[src/rtl/processor_defines.sv]
// Shared processor definitions: fetch FSM state encoding and the reset fetch address.
package processor_defines;

  typedef enum logic [1:0] {
    FETCH = 2'd0,
    HOLD  = 2'd1,
    DROP  = 2'd2,
    FAULT = 2'd3
  } fetch_state_t;

  localparam logic [31:0] RESET_PC_DEFAULT = 32'h0000_0000;
  localparam logic [31:0] INST_BYTES       = 32'd4;

endpackage

[src/rtl/fetch_unit.sv]
// Instruction fetch: owns the PC, issues word reads to imem and hands one
// instruction at a time to decode, discarding fetches made stale by redirects.
module fetch_unit
  import processor_defines::*;
#(
  parameter logic [31:0] RESET_PC = RESET_PC_DEFAULT
) (
  input  logic        i_clk,
  input  logic        i_rst,
  input  logic        pc_update_control,
  input  logic [31:0] pc_update_val,
  input  logic        stall,
  output logic        imem_req,
  output logic [31:0] imem_addr,
  input  logic        imem_ready,
  input  logic [31:0] imem_rdata,
  output logic [31:0] inst,
  output logic        inst_valid,
  output logic [31:0] pc,
  output logic [31:0] prev_pc,
  output logic        fetch_fault
);

  fetch_state_t state_q, state_d;
  logic [31:0]  fetch_pc_q, fetch_pc_d;
  logic [31:0]  tgt_q, tgt_d;
  logic         req_q, req_d;
  logic [31:0]  inst_q, inst_d;
  logic         valid_q, valid_d;
  logic [31:0]  pc_q, pc_d;
  logic [31:0]  prev_pc_q, prev_pc_d;
  logic         fault_q, fault_d;

  logic xfer, redir, misalign;

  assign xfer     = req_q & imem_ready;
  assign misalign = pc_update_control & (pc_update_val[1:0] != 2'b00);
  assign redir    = pc_update_control & ~misalign;

  always_comb begin
    state_d    = state_q;
    fetch_pc_d = fetch_pc_q;
    tgt_d      = tgt_q;
    req_d      = req_q;
    inst_d     = inst_q;
    valid_d    = valid_q;
    pc_d       = pc_q;
    prev_pc_d  = prev_pc_q;
    fault_d    = fault_q;

    if (state_q == FAULT) begin
      req_d   = 1'b0;
      valid_d = 1'b0;
    end else if (misalign) begin
      state_d = FAULT;
      fault_d = 1'b1;
      valid_d = 1'b0;
      req_d   = 1'b0;
    end else begin
      unique case (state_q)
        FETCH: begin
          req_d = 1'b1;
          if (xfer) begin
            if (redir) begin
              fetch_pc_d = pc_update_val;
            end else begin
              inst_d     = imem_rdata;
              pc_d       = fetch_pc_q;
              fetch_pc_d = fetch_pc_q + INST_BYTES;
              valid_d    = 1'b1;
              req_d      = 1'b0;
              state_d    = HOLD;
            end
          end else if (redir) begin
            // With nothing outstanding (first cycle after reset) the target
            // can be taken directly; otherwise the pending read must drain.
            if (req_q) begin
              tgt_d   = pc_update_val;
              state_d = DROP;
            end else begin
              fetch_pc_d = pc_update_val;
            end
          end
        end
        HOLD: begin
          if (redir) begin
            fetch_pc_d = pc_update_val;
            valid_d    = 1'b0;
            req_d      = 1'b1;
            state_d    = FETCH;
          end else if (!stall) begin
            prev_pc_d = pc_q;
            valid_d   = 1'b0;
            req_d     = 1'b1;
            state_d   = FETCH;
          end
        end
        DROP: begin
          req_d = 1'b1;
          if (xfer) begin
            fetch_pc_d = redir ? pc_update_val : tgt_q;
            state_d    = FETCH;
          end else if (redir) begin
            tgt_d = pc_update_val;
          end
        end
        default: state_d = FAULT;
      endcase
    end
  end

  always_ff @(posedge i_clk or negedge i_rst) begin
    if (!i_rst) begin
      state_q    <= FETCH;
      fetch_pc_q <= RESET_PC;
      tgt_q      <= RESET_PC;
      req_q      <= 1'b0;
      inst_q     <= 32'h0;
      valid_q    <= 1'b0;
      pc_q       <= RESET_PC;
      prev_pc_q  <= 32'h0;
      fault_q    <= 1'b0;
    end else begin
      state_q    <= state_d;
      fetch_pc_q <= fetch_pc_d;
      tgt_q      <= tgt_d;
      req_q      <= req_d;
      inst_q     <= inst_d;
      valid_q    <= valid_d;
      pc_q       <= pc_d;
      prev_pc_q  <= prev_pc_d;
      fault_q    <= fault_d;
    end
  end

  assign imem_req    = req_q;
  assign imem_addr   = fetch_pc_q;
  assign inst        = inst_q;
  assign inst_valid  = valid_q;
  assign pc          = pc_q;
  assign prev_pc     = prev_pc_q;
  assign fetch_fault = fault_q;

endmodule
[config.mk]
export PLATFORM = asap7
export DESIGN_NAME = fetch_unit
export DESIGN_NICKNAME = d
export VERILOG_FILES = /design/src/rtl/processor_defines.sv /design/src/rtl/fetch_unit.sv
export SDC_FILE = /design/constraint.sdc
export NUM_CORES = 1
export LEC_CHECK = 0
export ABC_AREA = 0
export BUFFER_PORTS_ARGS = -buffer_cell BUFx2_ASAP7_75t_R
export CAP_MARGIN = 20
export CORE_MARGIN = 1
export CORE_UTILIZATION = 34
export CORNER = TC
export DETAILED_ROUTE_END_ITERATION = 16
export GPL_TIMING_DRIVEN = 0
export MAX_ROUTING_LAYER = M5
export PLACE_DENSITY = 0.61
export SLEW_MARGIN = 20
export SYNTH_ARGS = -nofsm -noshare
export SYNTH_HDL_FRONTEND = slang
export SYNTH_SLANG_ARGS = --single-unit
[constraint.sdc]
# times in ps, capacitances in fF
create_clock -name i_clk -period 330 [get_ports i_clk]
set_clock_uncertainty 20 [all_clocks]
set_input_delay 16.5 -clock i_clk [delete_from_list [all_inputs] [get_ports i_clk]]
set_output_delay 16.5 -clock i_clk [all_outputs]
set_load 10 [all_outputs]
[asap7_excerpts/config.mk]
# Some lines of asap7/config.mk
# The design's config.mk overrides what is set with ?=.
export DONT_USE_CELLS          = *x1p*_ASAP7* *xp*_ASAP7*
export DONT_USE_CELLS          += SDF* ICG*
export MIN_ROUTING_LAYER       ?= M2
export MIN_CLK_ROUTING_LAYER   ?= M4
export MAX_ROUTING_LAYER       ?= M7
[asap7_excerpts/tech.lef]
# Some lines of asap7/lef/asap7_tech_1x_201209.lef
LAYER M1
  TYPE ROUTING ;
  DIRECTION VERTICAL ;
  PITCH 0.036 ;
  WIDTH 0.018 ;
END M1
LAYER M2
  TYPE ROUTING ;
  DIRECTION HORIZONTAL ;
  WIDTH 0.018 ;
  PITCH 0.045 0.036 ;
END M2
LAYER M3
  TYPE ROUTING ;
  DIRECTION VERTICAL ;
  PITCH 0.036 ;
  WIDTH 0.018 ;
END M3
LAYER M4
  TYPE ROUTING ;
  DIRECTION HORIZONTAL ;
  PITCH 0.048 ;
  WIDTH 0.024 ;
END M4
LAYER M5
  TYPE ROUTING ;
  DIRECTION VERTICAL ;
  PITCH 0.048 ;
  WIDTH 0.024 ;
END M5
LAYER M6
  TYPE ROUTING ;
  DIRECTION HORIZONTAL ;
  PITCH 0.064 ;
  WIDTH 0.032 ;
END M6
LAYER M7
  TYPE ROUTING ;
  DIRECTION VERTICAL ;
  PITCH 0.064 ;
  WIDTH 0.032 ;
  TYPE ROUTING ;
  DIRECTION VERTICAL ;
END M7
# Some lines of asap7/lef/asap7sc7p5t_28_R_1x_220121a.lef
SITE asap7sc7p5t
  CLASS CORE ;
  SIZE 0.054 BY 0.270 ;
END asap7sc7p5t
[asap7_excerpts/setRC.tcl]
# Some lines of asap7/setRC.tcl
# kohm/um and fF/um, for estimates until the routed wires are extracted.
set_layer_rc -layer M2 -resistance 4.62311E-02 -capacitance 1.84542E-01
set_layer_rc -layer M3 -resistance 3.63251E-02 -capacitance 1.53955E-01
set_layer_rc -layer M4 -resistance 2.03083E-02 -capacitance 1.89434E-01
set_layer_rc -layer M5 -resistance 1.93005E-02 -capacitance 1.71593E-01
set_layer_rc -layer M6 -resistance 1.18619E-02 -capacitance 1.76146E-01
set_layer_rc -layer M7 -resistance 1.25311E-02 -capacitance 1.47030E-01
set_wire_rc -signal -resistance 3.23151E-02 -capacitance 1.73323E-01
set_wire_rc -clock -resistance 5.13971E-02 -capacitance 1.44549E-01
[asap7_excerpts/cells.lib]
/* Excerpt of the cell library that the flow read, with its values unchanged. Cells: for some kinds
   of gate, the type with the most instances after synthesis of the first run. It also covers part
   of the worst setup path after layout of the first run. Some of that path's arcs have their delay
   table, in full. Units and nominal conditions, the same in each file, are given once. Everything
   else is left out. */
/* asap7/lib/NLDM/asap7sc7p5t_AO_RVT_TT_nldm_211120.lib.gz */
library (asap7sc7p5t_AO_RVT_TT_nldm_211120) {
  delay_model : table_lookup;
  capacitive_load_unit (1,ff);
  leakage_power_unit : "1pW";
  time_unit : "1ps";
  voltage_unit : "1V";
  nom_temperature : 25;
  nom_voltage : 0.7;
  operating_conditions (PVT_0P7V_25C) {
    process : 1;
    temperature : 25;
    voltage : 0.7;
  }
  cell (AO21x1_ASAP7_75t_R) {
    area : 0.08748;
    leakage_power () {
      value : 121.333;
    }
    pin (Y) {
      direction : output;
      function : "(A1 * A2) + (B)";
      max_capacitance : 46.08;
    }
    pin (A1) {
      direction : input;
      capacitance : 0.556025;
      rise_capacitance : 0.556025;
      fall_capacitance : 0.547479;
    }
    pin (A2) {
      direction : input;
      capacitance : 0.57002;
      rise_capacitance : 0.57002;
      fall_capacitance : 0.56961;
    }
    pin (B) {
      direction : input;
      capacitance : 0.570737;
      rise_capacitance : 0.56451;
      fall_capacitance : 0.570737;
    }
  }
}
/* asap7/lib/NLDM/asap7sc7p5t_INVBUF_RVT_TT_nldm_220122.lib.gz */
library (asap7sc7p5t_INVBUF_RVT_TT_nldm_211120) {
  lu_table_template (delay_template_7x7_x1) {
    variable_1 : input_net_transition;
    variable_2 : total_output_net_capacitance;
  }
  cell (BUFx6f_ASAP7_75t_R) {
    area : 0.1458;
    pin (Y) {
      direction : output;
      function : "A";
      max_capacitance : 184.32;
      timing () {
        related_pin : "A";
        timing_sense : positive_unate;
        timing_type : combinational;
        cell_fall (delay_template_7x7_x1) {
          index_1 ("5, 10, 20, 40, 80, 160, 320");
          index_2 ("2.88, 5.76, 11.52, 23.04, 46.08, 92.16, 184.32");
          values ( \
            "15.8558, 18.1043, 21.8641, 28.5753, 41.4033, 66.7055, 117.228", \
            "17.6858, 19.9362, 23.7036, 30.4251, 43.2495, 68.5685, 119.083", \
            "21.2604, 23.4789, 27.2467, 33.9522, 46.7578, 72.028, 122.543", \
            "27.2737, 29.6023, 33.501, 40.2615, 53.0502, 78.4474, 128.971", \
            "35.5785, 38.1133, 42.1747, 49.1103, 61.9839, 87.2891, 137.748", \
            "46.8189, 49.6562, 54.0969, 61.3466, 74.2953, 99.6163, 150.213", \
            "62.2754, 65.5446, 70.569, 78.3292, 91.6669, 116.761, 167" \
          );
        }
      }
    }
    pin (A) {
      direction : input;
      capacitance : 1.20287;
      rise_capacitance : 1.20169;
      fall_capacitance : 1.20287;
    }
  }
  cell (INVx1_ASAP7_75t_R) {
    area : 0.04374;
    leakage_power () {
      value : 51.1588;
    }
    pin (Y) {
      direction : output;
      function : "!A";
      max_capacitance : 46.08;
    }
    pin (A) {
      direction : input;
      capacitance : 0.619928;
      rise_capacitance : 0.619928;
      fall_capacitance : 0.619647;
    }
  }
}
/* asap7/lib/NLDM/asap7sc7p5t_SEQ_RVT_TT_nldm_220123.lib */
library (asap7sc7p5t_SEQ_RVT_TT_nldm_220123) {
  lu_table_template (delay_template_7x7) {
    variable_1 : input_net_transition;
    variable_2 : total_output_net_capacitance;
  }
  cell (DFFASRHQNx1_ASAP7_75t_R) {
    area : 0.37908;
    leakage_power () {
      value : 288.555;
    }
    pin (QN) {
      direction : output;
      function : "IQN";
      max_capacitance : 46.08;
      timing () {
        related_pin : "CLK";
        timing_sense : non_unate;
        timing_type : rising_edge;
        cell_fall (delay_template_7x7) {
          index_1 ("5, 10, 20, 40, 80, 160, 320");
          index_2 ("0.72, 1.44, 2.88, 5.76, 11.52, 23.04, 46.08");
          values ( \
            "52.3163, 58.133, 67.2161, 80.6453, 102.26, 141.037, 216.121", \
            "54.0278, 59.8579, 68.9454, 82.3745, 103.994, 142.767, 217.848", \
            "57.3852, 63.2169, 72.3062, 85.7377, 107.359, 146.133, 221.215", \
            "63.0432, 68.8819, 77.9739, 91.4094, 113.046, 151.79, 226.828", \
            "71.2421, 77.1001, 86.1947, 99.6339, 121.274, 160.028, 235.072", \
            "82.509, 88.3227, 97.4044, 110.844, 132.466, 171.227, 246.26", \
            "97.6352, 103.419, 112.47, 125.896, 147.549, 186.348, 261.403" \
          );
        }
      }
    }
    pin (CLK) {
      direction : input;
      capacitance : 0.462899;
      rise_capacitance : 0.462899;
      fall_capacitance : 0.461096;
    }
    pin (D) {
      direction : input;
      capacitance : 0.561679;
      rise_capacitance : 0.561679;
      fall_capacitance : 0.558755;
    }
    pin (RESETN) {
      direction : input;
      capacitance : 0.73979;
      rise_capacitance : 0.73979;
      fall_capacitance : 0.737324;
    }
    pin (SETN) {
      direction : input;
      capacitance : 1.07945;
      rise_capacitance : 1.07724;
      fall_capacitance : 1.07945;
    }
    ff (IQN,IQNN) {
      clear : "!SETN";
      clocked_on : "CLK";
      next_state : "!D";
      preset : "!RESETN";
    }
  }
}
/* asap7/lib/NLDM/asap7sc7p5t_SIMPLE_RVT_TT_nldm_211120.lib.gz */
library (asap7sc7p5t_SIMPLE_RVT_TT_nldm_211120) {
  lu_table_template (delay_template_7x7_x1) {
    variable_1 : input_net_transition;
    variable_2 : total_output_net_capacitance;
  }
  cell (NOR3x1_ASAP7_75t_R) {
    area : 0.16038;
    pin (Y) {
      direction : output;
      function : "(!A * !B * !C)";
      max_capacitance : 46.08;
      timing () {
        related_pin : "A";
        timing_sense : negative_unate;
        timing_type : combinational;
        cell_rise (delay_template_7x7_x1) {
          index_1 ("5, 10, 20, 40, 80, 160, 320");
          index_2 ("0.72, 1.44, 2.88, 5.76, 11.52, 23.04, 46.08");
          values ( \
            "9.16335, 12.1511, 17.9547, 29.3781, 52.065, 97.3606, 187.897", \
            "10.5101, 13.5807, 19.3412, 30.7649, 53.4824, 98.907, 189.459", \
            "12.9069, 16.4381, 22.2232, 33.7218, 56.4033, 101.599, 192.197", \
            "16.1271, 20.5141, 27.8923, 39.7806, 62.6115, 107.733, 198.348", \
            "19.8999, 25.8992, 35.5228, 50.9771, 74.9827, 120.392, 210.47", \
            "24.4342, 32.3334, 45.0442, 65.5343, 96.9772, 145.928, 235.709", \
            "29.2858, 39.3815, 56.4138, 83.6451, 125.301, 188.276, 287.011" \
          );
        }
      }
    }
    pin (A) {
      direction : input;
      capacitance : 1.31584;
      rise_capacitance : 1.31584;
      fall_capacitance : 1.31276;
    }
    pin (B) {
      direction : input;
      capacitance : 1.27821;
      rise_capacitance : 1.22697;
      fall_capacitance : 1.27821;
    }
    pin (C) {
      direction : input;
      capacitance : 1.2352;
      rise_capacitance : 1.17855;
      fall_capacitance : 1.2352;
    }
  }
}
== Use of the excerpt's cells after synthesis of the first run ==
Cells by type
  INVx1: number 172, area of all instances 7.523 um2
  DFFASRHQNx1: number 165, area of all instances 62.548 um2
  AO21x1: number 102, area of all instances 8.923 um2
  NOR3x1: number 3, area of all instances 0.481 um2
  BUFx6f: number 1, area of all instances 0.146 um2
  types not in the excerpt (27): number 419, area of all instances 41.086 um2
  all cells: number 862, area of all instances 120.708 um2

== Slew, load and delay along the final worst setup path of the first run ==
Loads are pin plus wire capacitance. Wire resistance can move a delay away from a plain table lookup.
Launch
  kind: reg2reg
  clock arrival at the launching flip-flop: 84.9 ps
Arcs
  DFFASRHQNx1: arc CLK->QN, edge in and out rise->fall, input wire delay 0.0 ps, slew at the input 17.2 ps, fanout 4, load capacitance 2.48 fF, arc delay 68.8 ps, output arrival 153.7 ps
  OR5x1: arc C->Y, edge in and out fall->fall, input wire delay 0.1 ps, slew at the input 35.7 ps, fanout 2, load capacitance 1.43 fF, arc delay 53.6 ps, output arrival 207.4 ps
  OR3x1: arc B->Y, edge in and out fall->fall, input wire delay 0.1 ps, slew at the input 21.6 ps, fanout 2, load capacitance 2.91 fF, arc delay 40.7 ps, output arrival 248.3 ps
  BUFx6f: arc A->Y, edge in and out fall->fall, input wire delay 0.4 ps, slew at the input 27.2 ps, fanout 7, load capacitance 5.90 fF, arc delay 25.5 ps, output arrival 274.2 ps
  OR5x1: arc C->Y, edge in and out fall->fall, input wire delay 0.7 ps, slew at the input 12.4 ps, fanout 2, load capacitance 2.54 fF, arc delay 54.4 ps, output arrival 329.4 ps
  NOR3x1: arc A->Y, edge in and out fall->rise, input wire delay 0.6 ps, slew at the input 30.3 ps, fanout 1, load capacitance 0.66 fF, arc delay 14.2 ps, output arrival 344.2 ps
  AO221x1: arc C->Y, edge in and out rise->rise, input wire delay 0.1 ps, slew at the input 19.3 ps, fanout 1, load capacitance 0.58 fF, arc delay 22.0 ps, output arrival 366.3 ps
  AO22x1: arc B1->Y, edge in and out rise->rise, input wire delay 0.0 ps, slew at the input 12.4 ps, fanout 1, load capacitance 0.71 fF, arc delay 22.1 ps, output arrival 388.4 ps
At the end point
  arrival time: 388.4 ps
  required time: 375.5 ps
  setup slack: -12.9 ps

==> metrics.md, run 1 <==
| Metric | Value |
|---|---|
| Status | `finished with violations` |
| Failing checks | `negative setup slack` |
| TritonRoute pass-1 iters | `4` |
| Crit-path max FO | `7` |
| Layout net count | `1672` |
| Tightest Hold Check Type | `input pin to flop` |
| Worst-margin pin slew | `115 ps` |
| Vias per inst | `6.13` |
| Critical path's slowest cell | `DFFASRHQNx1` |
| Pin count of the biggest net entering global routing | `60` |
| Die Area | `434 sq um` |
| Pre-CTS WS | `-34.0 ps` |
| Commonest non-fill, non-tap cell in the layout | `BUFx2` |
| Final max-slew violation count | `0` |
| GRT overflow | `0` |
| Hold WS | `3.94 ps` |
| CTS sink count | `165` |
| Post-synthesis average cell area | `0.140 sq um` |
| Setup TNS | `-41.7 ps` |
| Most used cell, CP | `OR5x1` |
| Row count | `69` |
| Worst setup EP type | `flop` |
| CTS Buf Count | `17` |
| Crit path time final | `343 ps` |
| Routed Antenna Nets | `0` |
| Worst path required time | `376 ps` |
| Fmax | `2.92 GHz` |
| Placer congestion estimate | `0.604` |
| Area grow syn2layout | `49.9%` |
| CTS max path bufs | `2` |
| Util after Layout | `51.7%` |
| M4 wire len | `358 um` |
| Leakage | `153 nW` |
| Slew HR | `64.2%` |
| M3 wire length | `1710 um` |
| Post-DP HPWL | `2390 um` |
| DR WL/cell | `1.96 um` |
| First DRT Iteration DRCs | `265` |
| First-pass GRT wire length | `5230 um` |
| Die H | `20.8 um` |
| Clock transition at path regs | `18 ps` |
| Inserted Diodes | `0` |
| CORE AREA | `350 sq um` |
| Sequential area share after synthesis | `51.8%` |
| H-tree Lvls | `4` |
| PwrDens | `11400 nW/um^2` |
| Wl on M2 | `1260 um` |
| I/O pin total | `200` |
| Number of port buffers | `198` |
| CTS root buffer | `BUFx4` |
| FF+latch count, synth | `165` |
| DP Area | `148 sq um` |
| Peak supply drop | `3.96 mV` |
| Hold path cells | `6` |
| Die width | `20.8 um` |
| Top FF cell, synth | `DFFASRHQNx1` |
| Worst Setup Path Type | `flop to flop` |
| Synth cell types | `32` |
| Share of layout cells above drive strength 1 | `50.9%` |
| Post-route setup slack | `-12.9 ps` |
| Final WL | `3430 um` |
| Synth Cell Area | `121 sq um` |
| CTS tree | `done` |
| GRT Total Usage | `12.4%` |
| Post-Synthesis Cells | `862` |
| Final setup viols | `6` |
| DRC viols | `0` |
| FF-to-FF setup slack | `-13 ps` |
| CP cell instances | `OR5x1 -> OR3x1 -> BUFx6f -> OR5x1 -> NOR3x1 -> AO221x1 -> AO22x1` |
| Final instance area | `181 sq um` |
| Yosys warns | `1` |
| Clock latency on the worst-skew pair | `88 ps` |
| Period utilisation layout | `104%` |
| Setup crit start kind | `flop` |
| Max Cap Viol | `0` |
| Async set-reset flop share out of synthesis | `100%` |
| Slowest stage delay, CP | `69 ps` |
| DR vias | `10.8k` |
| RSZ-0062 raised after global routing | `yes` |
| Vias in the first global route | `9846` |
| Starting density of the core | `34.5%` |
| Crit path DAT | `388 ps` |
| Fin. Hold Viols | `0` |
| Commonest cells after routing, fill and taps aside | `BUFx2, INVx1, DFFASRHQNx1, TIEHIx1, AO21x1` |
| FF-to-FF path depth | `7` |
[critical path: cells and delay by family (launching register included)]
family	cells	cell delay (ps)
AND/OR/NAND/NOR	4	163
buffers and inverters	1	25
AO/OA/AOI/OAI	2	44
flip-flops	1	69
[area by class of cell]
| class | instances | area (sq um) |
|---|---|---|
| tie | 165 | 7.22 |
| multi-input combinational | 474 | 47.2 |
| inverter | 172 | 7.57 |
| sequential | 165 | 62.5 |
| timing repair buffer | 560 | 42.4 |
| tap | 138 | 4.02 |
| fill | 1793 | 169 |
| clock buffer | 20 | 3.82 |
| buffer | 48 | 4.67 |
| clock inverter | 12 | 1.56 |
[metal layers]
metal,global-route usage [%],vias to the layer above,part of all wire (%)
M1,-,4110,-
M2,22.1,5839,37
M3,19.6,691,50
M4,2.34,119,10
M5,2.19,0,2.9
M6,-,0,0
M7,-,-,0
[synthesized netlist by cell type (2+ instances only)]
cell type | instances | share of area, %
DFFASRHQNx1 | 165 | 52
AO21x1 | 102 | 7.4
OR5x1 | 4 | 0.39
NOR3x1 | 3 | 0.40
AOI21x1 | 6 | 0.58
AO32x1 | 18 | 1.7
BUFx3 | 4 | 0.29
AO211x2 | 2 | 0.39
OA22x2 | 3 | 0.36
AO221x1 | 13 | 1.6
OR2x2 | 39 | 2.8
OA21x2 | 83 | 7.0
NOR2x1 | 44 | 3.2
AOI22x1 | 11 | 1.3
AND4x1 | 3 | 0.25
BUFx2 | 45 | 2.7
AND2x2 | 42 | 3.0
AO22x1 | 9 | 0.98
INVx1 | 172 | 6.2
OA211x2 | 3 | 0.29
NAND2x1 | 43 | 3.1
OR3x1 | 16 | 1.2
AND3x1 | 6 | 0.43
OR4x1 | 10 | 0.85
OAI21x1 | 9 | 0.87
[per-stage QoR]
stage / power, mW / instances
after floorplan: 1.32 / 1026
after global placement: 1.48 / 1362
after detailed placement: 1.49 / 1364
after CTS: 2.06 / 1698
after global routing: 2.13 / 1754
final: 2.07 / 1754
[worst paths after layout]
check | startpoint | end
max | imem_addr[7] | imem_addr[22]
min | pc_update_val[7] | tgt_q[7]
max reg2reg | imem_addr[7] | imem_addr[22]
min reg2reg | tgt_q[1] | tgt_q[1]
max in group asynchronous | i_rst | inst[29]
min in group asynchronous | i_rst | tgt_q[29]
[flip-flops by register name (all words and copies together) (netlist names)]
register	cells
pc	32
inst_valid	1
tgt_q	32
inst	32
fetch_fault	1
prev_pc	32
imem_req	1
imem_addr	32
state_q	2
[where the power goes]
group / internal [mW] / switching (mW) / leakage [nW]
Combinational: 0.303 / 0.517 / 119
Sequential: 0.650 / 0.0923 / 26.3
Clock: 0.257 / 0.248 / 7.03
[cell families after synthesis]
kind of cell	after synthesis	synth area share, %
compound gates	260	22.7
xor+xnor	1	0.133
fa+ha+maj	1	0.109
buf+inv	222	9.36
flops	165	51.8
other cells	1	0.0362
simple gates	212	15.9
[repair_timing]
action	4_1_cts	5_1_grt
endpoints found under the hold margin	205	68
pin swaps	11	5
hold buffers	284	49
endpoints found under the setup margin	67	80
setup buffers	19	6
resized for setup	10	16
(Power assumes the default switching activity.)
==> run 2: changes to the inputs <==
--- a/config.mk
+++ b/config.mk
@@ -9,12 +9,12 @@
 export BUFFER_PORTS_ARGS = -buffer_cell BUFx2_ASAP7_75t_R
 export CAP_MARGIN = 20
 export CORE_MARGIN = 1
-export CORE_UTILIZATION = 34
+export CORE_UTILIZATION = 50
 export CORNER = TC
 export DETAILED_ROUTE_END_ITERATION = 16
 export GPL_TIMING_DRIVEN = 0
 export MAX_ROUTING_LAYER = M5
-export PLACE_DENSITY = 0.61
+export PLACE_DENSITY = 0.82
 export SLEW_MARGIN = 20
 export SYNTH_ARGS = -nofsm -noshare
 export SYNTH_HDL_FRONTEND = slang
==> metrics.md, run 2 (synthesis gave the netlist of run 1 again) <==
| Metric | Value |
|---|---|
| Status | `finished with violations` |
| Failing checks | `negative setup slack` |
| GRT Total Usage | `17.6% (+5.3 points)` |
| DR vias | `11.3k (+4.7%)` |
| Row count | `57 (-17%)` |
| Placer congestion estimate | `0.658 (+8.8%)` |
| GRT overflow | `0 (unchanged)` |
| Sw power | `0.864 mW (+0.78%)` |
| Leakage | `155 nW (+1.4%)` |
| Commonest non-fill, non-tap cell in the layout | `BUFx2` |
| Int Pwr | `1.23 mW (+1.7%)` |
| Final setup viols | `16 (+10)` |
| CTS sink count | `165 (unchanged)` |
| Layout net count | `1674 (+0.12%)` |
| Crit path time final | `353 ps (+10.1 ps)` |
| Clock transition at path regs | `18 ps (about the same)` |
| Comb pwr share | `39.2% (-0.5 points)` |
| Vias per inst | `6.50 (+6.0%)` |
| DRC viols | `0 (unchanged)` |
| TritonRoute pass-1 iters | `4 (unchanged)` |
| Die width | `17.5 um (-16%)` |
| Worst r2r src | `imem_addr[5]` |
| CTS Buf Count | `17 (unchanged)` |
| Final max-slew violation count | `0 (unchanged)` |
| Worst-margin pin slew | `172 ps (+57.6 ps)` |
| CTS root buffer | `BUFx4` |
| Setup crit start kind | `flop` |
| Overall power | `2.10 mW (+1.3%)` |
| Clock power frac | `25.0% (+0.6 points)` |
| Peak supply drop | `4.72 mV (+19%)` |
| Post-route setup slack | `-23.0 ps (-10.1 ps)` |
| Final WL | `3580 um (+4.1%)` |
| Wl on M2 | `1070 um (-15%)` |
| PwrDens | `11600 nW/um^2 (+1.5%)` |
| Worst setup EP type | `flop` |
| Share of layout cells above drive strength 1 | `50.9% (about the same)` |
| Clock latency on the worst-skew pair | `93 ps (+5 ps)` |
| DR WL/cell | `2.06 um (+5.5%)` |
| Critical path origin | `imem_addr[5]` |
| Final instance area | `181 sq um (-0.21%)` |
| H-tree Lvls | `4 (unchanged)` |
| M3 wire length | `1820 um (+6.4%)` |
| CORE AREA | `239 sq um (-32%)` |
| Post-DP HPWL | `2220 um (-7.3%)` |
| Starting density of the core | `50.6% (+16 points)` |
| M4 wire len | `533 um (+49%)` |
| Number of port buffers | `198 (unchanged)` |
| Inserted Diodes | `0 (unchanged)` |
| DP Area | `147 sq um (-0.47%)` |
| Vias in the first global route | `10.2k (+3.5%)` |
| Pin count of the biggest net entering global routing | `68 (+13%)` |
| Fmax | `2.83 GHz (-2.9%)` |
| Crit path DAT | `409 ps (+21 ps)` |
| Period utilisation layout | `107% (+3.1 points)` |
| CTS tree | `done` |
| Slew HR | `46.2% (-18 points)` |
| Commonest cells after routing, fill and taps aside | `BUFx2, INVx1, DFFASRHQNx1, TIEHIx1, AO21x1` |
| Fin. Hold Viols | `0 (unchanged)` |
| Tightest Hold Check Type | `input pin to async pin` |
| Routed Antenna Nets | `0 (unchanged)` |
| Sequential power share | `35.8% (about the same)` |
| Area grow syn2layout | `49.6%` |
| Sw frac | `41.3% (-0.22 points)` |
| First DRT Iteration DRCs | `231 (-13%)` |
| Crit-path max FO | `6 (-1)` |
| Worst path required time | `386 ps (+11 ps)` |
| Worst Setup Path Type | `flop to flop` |
| Max Cap Viol | `0 (unchanged)` |
| I/O pin total | `200 (unchanged)` |
| CTS max path bufs | `2 (unchanged)` |
| First-pass GRT wire length | `5290 um (+1.2%)` |
| Die H | `17.5 um (-16%)` |
| Highest routed layer | `M5` |
| RSZ-0062 raised after global routing | `yes` |
| Die Area | `308 sq um (-29%)` |
-- run 2: worst max-delay path, stage by stage (launching register included) --
cell and delay, ps:
DFFASRHQNx1 74, OR5x1 50, OR3x1 40, BUFx3 24, OR2x6 28, OR3x1 34, AO221x1 30, OA211x2 36
-- run 2: path summary, 6_finish.rpt --
check / to / slack (ps) / cells after the start
min in group i_clk: tgt_q[28] / 5 / 6
worst min-delay path: tgt_q[1] / 0.4 / 5
worst max-delay path: imem_addr[28] / -23 / 7
max in group asynchronous: prev_pc[23] / 120 / 7
worst max register to register: imem_addr[28] / -23 / 7
worst min register to register: imem_addr[30] / 39 / 1
-- run 2: per-layer routing --
| metal | up-vias | track usage [%] |
|---|---|---|
| M5 | 0 | 3.84 |
| M4 | 163 | 3.96 |
| M6 | 0 | - |
| M7 | - | - |
| M3 | 1068 | 28.7 |
| M2 | 5916 | 29.6 |
| M1 | 4114 | - |
-- run 2: area by class of cell --
class,count,area (sq um)
repair buffers,561,42.3
fillers,1044,57.9
plain buffers,49,4.87
tie cells,165,7.22
inverters,172,7.58
flip-flops and latches,165,62.5
well taps,114,3.32
clock buffers,22,4.20
multi-input cells,474,47.3
clock inverters,10,1.25
-- run 2: what timing repair did --
| action | 4_1_cts | 5_1_grt |
|---|---|---|
| setup buffers | 19 | 10 |
| hold buffers | 280 | 52 |
| resized for setup | 14 | 25 |
| endpoints found under the hold margin | 197 | 30 |
| cloned | 0 | 0 |
| pin swaps | 18 | 13 |
| setup endpoints to repair | 53 | 97 |
-- run 2: per-stage QoR --
stage / hold WS [ps] / TNS, ps / setup slack (ps) / cells / util (%)
2_1_floorplan: -24.7 / -45.7 / -13.9 / 1026 / -
3_3_place_gp: 21.4 / -539 / -28.3 / 1338 / 61.3
3_5_place_dp: 1.15 / -406 / -29.5 / 1340 / 61.7
4_1_cts: -35.0 / -100 / -15.7 / 1670 / 73.4
5_1_grt: 1.52 / -275 / -23.2 / 1732 / 75.7
6_report: 0.355 / -210 / -23.0 / 1732 / 75.7
-- run 2: power groups by stage --
stage	Combinational [mW]	Sequential (mW)	Clock (mW)
after floorplan	0.568	0.749	0
after global placement	0.715	0.761	0
after detailed placement	0.724	0.762	0
after CTS	0.788	0.749	0.522
after global routing	0.849	0.757	0.543
final	0.822	0.750	0.524
==> run 3: changes to the inputs <==
--- a/config.mk
+++ b/config.mk
@@ -15,6 +15,7 @@
 export GPL_TIMING_DRIVEN = 0
 export MAX_ROUTING_LAYER = M5
 export PLACE_DENSITY = 0.82
+export RECOVER_POWER = 25
 export SLEW_MARGIN = 20
 export SYNTH_ARGS = -nofsm -noshare
 export SYNTH_HDL_FRONTEND = slang
==> metrics.md, run 3 (synthesis gave the netlist of run 1 again) <==
| Metric | Value |
|---|---|
| Layout fillers | `1046 (+0.19%)` |
| Worst Setup Path Type | `flop to flop` |
| Commonest non-fill, non-tap cell in the layout | `BUFx2` |
| Row count | `57 (unchanged)` |
| TritonRoute pass-1 iters | `4 (unchanged)` |
| Post-DP HPWL | `2220 um (unchanged)` |
| DR vias | `11.3k (-0.071%)` |
| CTS tree | `done` |
| DR WL/cell | `2.07 um (about the same)` |
| Area grow syn2layout | `49.3%` |
| CTS max path bufs | `2 (unchanged)` |
| Max Cap Viol | `0 (unchanged)` |
| Die width | `17.5 um (unchanged)` |
| Leakage | `154 nW (-0.47%)` |
| Setup crit start kind | `flop` |
| Starting density of the core | `50.6% (unchanged)` |
| Share of layout cells above drive strength 1 | `50.9% (unchanged)` |
| Die H | `17.5 um (unchanged)` |
| Crit-path max FO | `6 (unchanged)` |
| Final WL | `3580 um (about the same)` |
| Die Area | `308 sq um (unchanged)` |
| Pin count of the biggest net entering global routing | `68 (unchanged)` |
| Clock transition at path regs | `18 ps (about the same)` |
| Placer congestion estimate | `0.658 (unchanged)` |
| Worst-margin pin slew | `312 ps (+139 ps)` |
| First DRT Iteration DRCs | `236 (+2.2%)` |
| Clock latency on the worst-skew pair | `93 ps (about the same)` |
| I/O pin total | `200 (unchanged)` |
| Post-route setup slack | `-23.7 ps (-0.726 ps)` |
| Fmax | `2.83 GHz (-0.21%)` |
| GRT overflow | `0 (unchanged)` |
| Pre-CTS WS | `-29.5 ps (unchanged)` |
| Number of port buffers | `198 (unchanged)` |
| Crit path DAT | `410 ps (about the same)` |
| Period utilisation layout | `107% (+0.22 points)` |
| PwrDens | `11600 nW/um^2 (+0.16%)` |
| Slew HR | `2.62% (-44 points)` |
| Fin. Hold Viols | `0 (unchanged)` |
| RSZ-0062 raised after global routing | `yes` |
| Tightest Hold Check Type | `input pin to flop` |
| Layout net count | `1674 (unchanged)` |
| First-pass GRT wire length | `5290 um (unchanged)` |
| GRT Total Usage | `17.6% (unchanged)` |
| Status | `finished with violations` |
| CTS root buffer | `BUFx4` |
| Hold WS | `4.51 ps (+4.16 ps)` |
| Routed Antenna Nets | `0 (unchanged)` |
| Worst setup EP type | `flop` |
| Vias in the first global route | `10.2k (unchanged)` |
| Final setup viols | `67 (+51)` |
| Crit path time final | `354 ps (+0.726 ps)` |
| Failing checks | `negative setup slack` |
| Commonest cells after routing, fill and taps aside | `BUFx2, INVx1, DFFASRHQNx1, TIEHIx1, AO21x1` |
| H-tree Lvls | `4 (unchanged)` |
| Inserted Diodes | `0 (unchanged)` |
| CTS Buf Count | `17 (unchanged)` |
| DRC viols | `0 (unchanged)` |
| Vias per inst | `6.50 (about the same)` |
| Peak supply drop | `4.72 mV (about the same)` |
| CTS sink count | `165 (unchanged)` |
| Worst path required time | `386 ps (about the same)` |
| CORE AREA | `239 sq um (unchanged)` |
| Final max-slew violation count | `0 (unchanged)` |
## run 3: cell types whose count changed in the layout (fill, tap and decap cells not counted)
cell    delta
BUFx2      +1
BUFx6f     -1
BUFx24     -1
BUFx4      +1
## run 3: final timing paths
path                                         from            end  slack [ps]  cells past startpoint
worst min-delay path            pc_update_val[28]      tgt_q[28]           5                      6
min in group asynchronous                   i_rst       tgt_q[1]           5                      5
max in group asynchronous                   i_rst    prev_pc[23]          -9                      7
worst max-delay path                 imem_addr[5]  imem_addr[28]         -24                      7
worst min register to register      imem_addr[30]  imem_addr[30]          39                      1
worst max register to register       imem_addr[5]  imem_addr[28]         -24                      7
## run 3: per-stage QoR
stage	power, mW	area, sq um	setup TNS [ps]	util, %	instances
floorplan	1.32	128	-45.7	-	1026
global placement	1.48	146	-539	61.3	1338
detailed placement	1.49	147	-406	61.7	1340
CTS	2.06	175	-100	73.4	1670
global route	2.15	180	-1376	75.5	1732
finish	2.09	180	-473	75.5	1732
## run 3: layout make-up
class | count | area, sq um | share of cell area (%)
sequential | 165 | 62.5 | 34.7
multi-input combinational | 474 | 47.3 | 26.3
inverter | 172 | 7.58 | 4.21
clock buffer | 22 | 4.20 | 2.33
buffer | 49 | 4.87 | 2.70
tap | 114 | 3.32 | 1.84
clock inverter | 10 | 1.25 | 0.696
timing repair buffer | 561 | 41.9 | 23.2
tie | 165 | 7.22 | 4.01
## run 3: routing by layer
layer	part of all wire [%]	track usage, %	routed length [um]	vias to the layer above
M3	51	28.7	1820	1065
M2	30	29.6	1070	5910
M5	4.2	3.84	149	0
M7	0	-	0	-
M1	-	-	-	4114
M6	0	-	0	0
M4	15	3.96	534	164
## run 3: worst max-delay path: stages (launching register included)
cell and delay (ps):
DFFASRHQNx1 74, OR5x1 50, OR3x1 40, BUFx3 24, OR2x6 28, OR3x1 34, AO221x1 30, OA211x2 36
## run 3: power breakdown
group	total [mW]	internal (mW)	switching [mW]
logic	0.820	0.300	0.520
clock network	0.524	0.279	0.245
registers	0.750	0.650	0.0995
## run 3: timing repair
| item | CTS | global route |
|---|---|---|
| pin swaps | 18 | 13 |
| resized for setup | 14 | 25 |
| setup buffers | 19 | 10 |
| setup endpoints to repair | 53 | 97 |
| endpoints found under the hold margin | 197 | 30 |
| hold buffers | 280 | 52 |
